**src/rtl/multi_pulse_gen.sv**
```systemverilog
// multi_pulse_gen
//   Multi-channel one-shot pulse generator. Each channel takes an
//   asynchronous level input through an optional synchroniser and
//   detects rising, falling or both edges. On a detected edge it emits
//   a registered pulse of programmable length. A channel can be
//   retriggered while its pulse is active. If it is not retriggered,
//   the edge is reported on o_overrun.
//
// Parameters
//   CH          number of independent channels (>=1)
//   SYNC_STAGES synchroniser flops per channel (0..3); 0 = raw input
//   LEN_W       width of the pulse-length field and per-channel counter
//
// Ports
//   i_CLK        clock for all logic
//   i_RST        asynchronous active-low reset
//   i_level      per-channel level inputs (bit n = channel n)
//   i_edge_mode  00 rise, 01 fall, 10 both, 11 detection disabled
//   i_pulse_len  pulse length in cycles (0 behaves as 1)
//   i_retrig     1 = edge during an active pulse reloads the length
//   o_pulse      per-channel registered pulse
//   o_overrun    one-cycle flag: edge ignored during an active pulse
//   o_any        OR of o_pulse
//
// Handshake: none. Every input is a level that is sampled on each clock.
// Each output is a plain registered strobe with no back-pressure.
//
// Per-channel FSM state is visible as g_ch[n].r_state (IDLE/ACTIVE).

module multi_pulse_gen #(
  parameter int CH          = 4,
  parameter int SYNC_STAGES = 2,
  parameter int LEN_W       = 4
) (
  input  logic             i_CLK,
  input  logic             i_RST,
  input  logic [CH-1:0]    i_level,
  input  logic [1:0]       i_edge_mode,
  input  logic [LEN_W-1:0] i_pulse_len,
  input  logic             i_retrig,
  output logic [CH-1:0]    o_pulse,
  output logic [CH-1:0]    o_overrun,
  output logic             o_any
);

  typedef enum logic {
    S_IDLE   = 1'b0,
    S_ACTIVE = 1'b1
  } state_t;

  // The counter is loaded with L_eff-1. A pulse then stays high for
  // exactly L_eff cycles, including the cycle in which the load occurs.
  logic [LEN_W-1:0] w_len_m1;
  assign w_len_m1 = (i_pulse_len == '0) ? '0 : (i_pulse_len - LEN_W'(1));

  logic [CH-1:0] w_pulse;
  logic [CH-1:0] w_overrun;

  genvar n;
  for (n = 0; n < CH; n++) begin : g_ch
    logic             w_s;
    logic             r_prev;
    logic             w_rise;
    logic             w_fall;
    logic             w_edge;
    state_t           r_state;
    state_t           w_state_nxt;
    logic [LEN_W-1:0] r_cnt;
    logic [LEN_W-1:0] w_cnt_nxt;
    logic             r_pulse;
    logic             w_pulse_nxt;
    logic             r_overrun;
    logic             w_overrun_nxt;

    if (SYNC_STAGES == 0) begin : g_raw
      assign w_s = i_level[n];
    end else begin : g_sync
      logic [SYNC_STAGES-1:0] r_sync;
      always_ff @(posedge i_CLK or negedge i_RST) begin
        if (!i_RST) begin
          r_sync <= '0;
        end else begin
          r_sync[0] <= i_level[n];
          for (int k = 1; k < SYNC_STAGES; k++) begin
            r_sync[k] <= r_sync[k-1];
          end
        end
      end
      assign w_s = r_sync[SYNC_STAGES-1];
    end

    // r_prev resets to 0. A level that is already high at reset release
    // therefore appears as a rising edge.
    always_ff @(posedge i_CLK or negedge i_RST) begin
      if (!i_RST) begin
        r_prev <= 1'b0;
      end else begin
        r_prev <= w_s;
      end
    end

    assign w_rise = w_s & ~r_prev;
    assign w_fall = ~w_s & r_prev;

    always_comb begin
      w_edge = 1'b0;
      case (i_edge_mode)
        2'b00:   w_edge = w_rise;
        2'b01:   w_edge = w_fall;
        2'b10:   w_edge = w_rise | w_fall;
        default: w_edge = 1'b0;
      endcase
    end

    always_ff @(posedge i_CLK or negedge i_RST) begin
      if (!i_RST) begin
        r_state   <= S_IDLE;
        r_cnt     <= '0;
        r_pulse   <= 1'b0;
        r_overrun <= 1'b0;
      end else begin
        r_state   <= w_state_nxt;
        r_cnt     <= w_cnt_nxt;
        r_pulse   <= w_pulse_nxt;
        r_overrun <= w_overrun_nxt;
      end
    end

    always_comb begin
      w_state_nxt   = r_state;
      w_cnt_nxt     = r_cnt;
      w_pulse_nxt   = 1'b0;
      w_overrun_nxt = 1'b0;
      case (r_state)
        S_IDLE: begin
          if (w_edge) begin
            w_state_nxt = S_ACTIVE;
            w_cnt_nxt   = w_len_m1;
            w_pulse_nxt = 1'b1;
          end
        end
        S_ACTIVE: begin
          w_pulse_nxt = 1'b1;
          if (w_edge && i_retrig) begin
            w_cnt_nxt = w_len_m1;
          end else begin
            // An ignored edge is only flagged. The pulse keeps its
            // original timing, even when this is its last cycle.
            w_overrun_nxt = w_edge;
            if (r_cnt != '0) begin
              w_cnt_nxt = r_cnt - LEN_W'(1);
            end else begin
              w_state_nxt = S_IDLE;
              w_pulse_nxt = 1'b0;
            end
          end
        end
        default: begin
          w_state_nxt = S_IDLE;
        end
      endcase
    end

    assign w_pulse[n]   = r_pulse;
    assign w_overrun[n] = r_overrun;
  end

  assign o_pulse   = w_pulse;
  assign o_overrun = w_overrun;
  assign o_any     = |w_pulse;

endmodule
```
**config.mk**
```make
export PLATFORM = asap7
export DESIGN_NAME = multi_pulse_gen
export DESIGN_NICKNAME = d
export VERILOG_FILES = /design/src/rtl/multi_pulse_gen.sv
export SDC_FILE = /design/constraint.sdc
export NUM_CORES = 1
export LEC_CHECK = 0
export ABC_AREA = 1
export CAP_MARGIN = 20
export CORE_MARGIN = 1
export CORE_UTILIZATION = 28
export CORNER = TC
export CTS_CLUSTER_SIZE = 16
export DETAILED_ROUTE_END_ITERATION = 6
export DONT_BUFFER_PORTS = 1
export SETUP_SLACK_MARGIN = 40.0
export SLEW_MARGIN = 20
export SYNTH_ARGS = -nofsm -noshare
export SYNTH_HDL_FRONTEND = slang
export SYNTH_SLANG_ARGS = --single-unit
```
**constraint.sdc**
```tcl
# times in ps, capacitances in fF
create_clock -name i_CLK -period 270 [get_ports i_CLK]
set_input_delay 27 -clock i_CLK [delete_from_list [all_inputs] [get_ports i_CLK]]
set_output_delay 27 -clock i_CLK [all_outputs]
set_load 0.5 [all_outputs]
```
**After elaboration in Yosys (flattened, before gate mapping)**

Index checks and enable logic that the tools add are counted.

- Register bits: 36
- Latch bits: 0
- Memories kept: 0
- Bits in read-only memories: 0
- RAM bits: 0

- Divide/modulo/power cells: 0
- Magnitude comparators: 0
- Multipliers: 0
- Add/subtract/negate cells: 5
- Bitwise gates (word level): 24
- Mux-type cells: 45
- Equal/unequal tests: 10
- Shift operators: 0
- Reduce and logical (&&, ||, !) cells: 15

Operator list:

| operator | number |
|---|---|
| 4-bit two-way mux | 13 |
| 4-bit one-hot mux with 2 select lines | 4 |
| 1-bit two-way mux | 20 |
| 4-bit by 1-bit subtractor with 4-bit output, second input constant | 5 |
| 4-bit nonzero test | 4 |
| 3-bit by 1-bit inequality test with 1-bit output, second input constant | 4 |
| 1-bit inverter | 12 |
| 1-bit one-hot mux with 3 select lines | 4 |
| 1-bit AND | 8 |
| 2-bit inequality test, second input constant | 4 |
| 1-bit one-hot mux with 2 select lines | 4 |
| 2-bit AND reduction | 4 |
| 1-bit logical AND | 4 |
| 4-bit zero test | 1 |
| 1-bit OR | 4 |
| 4-bit OR reduction | 1 |
| 2-bit by 1-bit == test with 1-bit output, second input constant | 1 |
| 2-bit == test, second input constant | 1 |
| 2-bit zero test | 1 |

**Logic depth before layout (Yosys ltp)**

- Depth in word-level cells: 7
- Mapped depth: 8
- Depth with buffers taken out: 7

**Worst setup path after synthesis**

Ideal clock, no wire load.

- Path type: register -> register
- From: register g_ch[1].r_prev
- To: register g_ch[1].r_cnt[0]
- Required time: 246.9 ps
- Stages on the path, launching flop included: 8
- Path slack: 16.8 ps
- Path buffers: 0
- Clock period less this slack: 253.2 ps
- Arrival: 230.1 ps
- Library setup time: 23.1 ps
- Cells stage by stage: DFFASRHQNx1 INVx1 NAND2x1 OAI21x1 AOI21x1 AOI21x1 OAI21x1 NAND2x1

- Cells in the longest elaborated chain, start to end: 7
- Elaborated cells on any way between the ends: 11

Ends and longest elaborated chain:

| what | line | RTL |
|---|---|---|
| from (decl) | 62 | `logic r_prev;` |
| from (signal assigned) | 98 | `r_prev <= w_s;` |
| 1-bit inverter | 102 | `assign w_rise = w_s & ~r_prev;` |
| 1-bit AND | 102 |  |
| 1-bit OR | 110 | `2'b10: w_edge = w_rise \| w_fall;` |
| 1-bit one-hot mux with 3 select lines (*) | 107 | `case (i_edge_mode)` |
| 1-bit logical AND | 144 | `if (w_edge && i_retrig) begin` |
| 4-bit two-way mux or 3-bit by 1-bit inequality test with 1-bit output (tied branches) | n/a |  |
| 4-bit one-hot mux with 2 select lines or 2-bit AND reduction (tied branches) | n/a |  |
| to (signal assigned) | 123 | `r_cnt <= w_cnt_nxt;` |
| to (decl) | 68 | `logic [LEN_W-1:0] r_cnt;` |

Mark *: on every way between the ends. The rest lies on a longest branch, timed or not.
A chain may end at the register's enable or synchronous reset.

**Worst setup path in the final report**

- From: register g_ch[0].g_sync.r_sync[1]
- To: register g_ch[0].r_cnt[2]

- Cells in the longest elaborated chain, start to end: 7
- Elaborated cells on any way between the ends: 11

Ends and longest elaborated chain:

| what | line | RTL |
|---|---|---|
| from (decl) | 78 | `logic [SYNC_STAGES-1:0] r_sync;` |
| from (signal, indexed assignment) | 85 | `r_sync[k] <= r_sync[k-1];` |
| 1-bit inverter | 103 | `assign w_fall = ~w_s & r_prev;` |
| 1-bit AND | 103 |  |
| 1-bit OR | 110 |  |
| 1-bit one-hot mux with 3 select lines (*) | 107 |  |
| 1-bit logical AND | 144 |  |
| 4-bit two-way mux or 3-bit by 1-bit inequality test with 1-bit output (tied branches) | n/a |  |
| 4-bit one-hot mux with 2 select lines or 2-bit AND reduction (tied branches) | n/a |  |
| to (signal assigned) | 123 |  |
| to (decl) | 68 |  |

Marked as above.

==> flow_summary.yaml <==
status:
  run_status: "complete, but fails checks"
  violations: "negative hold slack"
final_layout:
  layout_common_cells: "INVx1_ASAP7_75t_R (47), DFFASRHQNx1_ASAP7_75t_R (36), TIEHIx1_ASAP7_75t_R (36)"
  layout.cells.most_common: "INVx1_ASAP7_75t_R"
  antennaDiodeCount: 0
  final_nets: 336
  post_route_cells_drive_above_1_share_pct: 23.1
  area.growth.synth_to_final_pct: 22.9
global_routing:
  grt_overflow: 0
  vias_in_the_first_global_route: 2126
  grt_max_degree: 37
  global_route_wire_length_before_repair_um: 979
  global_route.usage.total_pct: 4.50
worst_setup_path:
  critPathArrivalTime_ps: 278
  critical_path_required_ps: 308
  cpPeakStageDelay_ps: 70
  cell_with_the_largest_stage_delay_on_the_worst_path: "DFFASRHQNx1_ASAP7_75t_R"
  timing.critical_path.cells: "NOR2x1 -> NAND2x1 -> OAI21x1 -> BUFx3 -> AOI211x1 -> OAI21x1 -> NAND2x1"
  critical_path.endpoint_type: "register"
  worstSetupStartpointType: "register"
  worst-setup-path-type: "reg -> reg"
  critical_path_peak_fanout: 4
timing:
  rsz0062_at_grt: "yes"
  finalMaxSlewViolations: 0
  totalNegativeSetupSlack_ps: 0
  fin_worst_skew_ps: 3.16
  final_count_of_hold_timing_violations: 14
  fin_crit_sh_pct: 88.8
  worst_slew_margin_rel_pct: 50.3
  fin_worst_hold_slack_ps: -2.19
  fmax_ghz: 4.17
  finalSetupViolations: 0
  min_period_ps: 240
  tightest_pin_transition_ps: 159
power_and_ir_drop:
  power.switching_fraction_pct: 44.0
  sequentialPowerShare_pct: 27.4
  pwr-share-clk_pct: 12.6
  power.share.combinational_pct: 60.1
  switchingPower_mw: 0.397
  p_int_mw: 0.504
  total_power_consumption_mw: 0.901
  cellPowerDensity_nw_per_um2: 21500
  power.static_leakage_nw: 24.9
  worst_ir_drop_vdd_uv: 4790
yosys:
  synth_simple_gate_area_share_pct: 18.8
  synth_warnings: 1
  synth.ff_latch_count: 36
  syn_inst: 247
  synth_compound_area_share_pct: 25.2
  synth_area_um2: 34.1
  synth_seq_area_share_pct: 40.0
  yosys.area_share.adder_pct: 0
  post_synth.cell_area_avg_um2: 0.138
  xor_xnor_cell_area_share_of_the_yosys_netlist_pct: 6.15
  dominant_combinational_cell_family_by_area_after_synthesis: "compound AO/OA/AOI/OAI gates"
  synth.lib_cells_used.distinct: 19
hold_path:
  min_path_type: "in -> async"
drt:
  first_iteration_detailed_routing_drc_count: 19
  routedWlPerCell_um: 1.47
  avgViaCountPerCell: 5.50
  drt_pass1_iterations: 3
  routed_antenna_nets: 0
  finalWirelength_um: 593
  remaining_drc_errors: 0
  via_count: 2223
clocking:
  clk_transition_reported_paths_ps: 23
  cts-htree-levels: 2
  cts.sink_count: 36
  numCtsBuffers: 5
  clk_latency_ps: 55
  clk_root_buffer_cell: "BUFx4_ASAP7_75t_R"
  tritoncts: "built"
  clk_path_buf_depth: 2
flow_run:
  max_cap_violations: 0
placed_design:
  place.gp.congestion: 0.556
  detailedPlacementHpwl_um: 440
  io_buffers: 0
die:
  coreArea_um2: 118
  top_level_i_o_count: 22
  fp.dieArea_um2: 170
  floorplan.die.width_um: 13.0
  core.rowCount: 40
  die_ht_um: 13.0
  start_util_pct: 28.8
## power groups by stage
stage / sequential (mW) / combinational, mW / clock [mW]
final: 0.247 / 0.541 / 0.113
after detailed placement: 0.256 / 0.495 / 0
after floorplan: 0.250 / 0.440 / 0
after CTS: 0.247 / 0.538 / 0.116
after global routing: 0.251 / 0.573 / 0.121
after global placement: 0.255 / 0.492 / 0
## metrics by stage
stage / cell area [um2] / hold slack [ps] / util (%) / worst slack [ps] / instances
6_report: 41.9 / -2.19 / 35.4 / 30.2 / 404
5_1_grt: 41.9 / 0.0936 / 35.4 / 19.0 / 404
4_1_cts: 41.4 / -6.62 / 35.0 / 28.5 / 398
3_5_place_dp: 38.1 / 7.54 / 32.2 / 20.9 / 362
3_3_place_gp: 38.1 / 7.66 / 32.2 / 24.5 / 362
2_1_floorplan: 35.6 / 5.84 / - / 17.9 / 282
## synthesized netlist by cell type
cell	instances	share of area [%]
AND2x2_ASAP7_75t_R	1	0.26
AND3x1_ASAP7_75t_R	4	1.0
AO21x1_ASAP7_75t_R	3	0.77
AOI211x1_ASAP7_75t_R	19	9.7
AOI21x1_ASAP7_75t_R	10	3.4
BUFx2_ASAP7_75t_R	15	3.2
BUFx6f_ASAP7_75t_R	1	0.43
DFFASRHQNx1_ASAP7_75t_R	36	40
INVx1_ASAP7_75t_R	47	6.0
NAND2x1_ASAP7_75t_R	31	7.9
NAND3x1_ASAP7_75t_R	2	0.94
NOR2x1_ASAP7_75t_R	25	6.4
NOR2x2_ASAP7_75t_R	4	1.7
OAI21x1_ASAP7_75t_R	33	11
OR3x1_ASAP7_75t_R	1	0.26
OR4x1_ASAP7_75t_R	1	0.30
TIEHIx1_ASAP7_75t_R	1	0.13
XNOR2x1_ASAP7_75t_R	1	0.51
XOR2x2_ASAP7_75t_R	12	5.6
## kinds of logic after synthesis
family | Yosys count
AND/OR/NAND/NOR | 69
AO/OA/AOI/OAI | 65
buffers and inverters | 63
flip-flops | 36
XOR/XNOR | 13
other | 1
## path summary, 6_finish.rpt
path	depth (start not counted)	start	slack, ps	endpoint
max	7	g_ch[0].g_sync.r_sync[1]	30	g_ch[0].r_cnt[2]
min	1	i_RST	-2	g_ch[3].g_sync.r_sync[1]
max reg2reg	7	g_ch[0].g_sync.r_sync[1]	30	g_ch[0].r_cnt[2]
min reg2reg	1	g_ch[3].g_sync.r_sync[0]	46	g_ch[3].g_sync.r_sync[1]
max in group asynchronous	1	i_RST	239	g_ch[1].r_cnt[3]
min in group i_CLK	3	i_retrig	1	g_ch[3].r_overrun
## final cells by class
cell class,count,area [um2]
Sequential cell,36,13.6
Tap cell,80,2.33
Tie cell,36,1.57
Timing Repair Buffer,50,4.26
Clock buffer,7,0.860
Fill cell,582,76.5
Multi-Input combinational cell,147,17.1
Inverter,47,2.06
Clock inverter,1,0.0729
## per-layer routing
layer	GRT usage, %	wire length (um)	vias to the layer above
M3	9.63	307	87
M4	1.50	45	18
M7	0	0	-
M2	9.66	228	1235
M1	-	-	883
M5	1.06	12	0
M6	0	0	0
## critical path, delay by kind of cell (launching register included)
| family | cells | cell delay (ps) |
|---|---|---|
| compound gates | 3 | 73 |
| flops | 1 | 70 |
| buf+inv | 1 | 30 |
| simple gates | 3 | 48 |
## state kept, by name (all words and copies together), names as in the netlist
| register | cells |
|---|---|
| g_ch.r_cnt | 16 |
| g_ch.r_pulse | 4 |
| g_ch.g_sync.r_sync | 8 |
| g_ch.r_prev | 4 |
| g_ch.r_overrun | 4 |
## what timing repair did
action                     CTS  global route
hold endpoints to repair    60            14
setup buffers               14             4
setup endpoints to repair   15            19
hold buffers                14             2
gates resized for setup      0             0
pin swaps                   14             7
No activity file was read; power rests on OpenSTA's default activity.
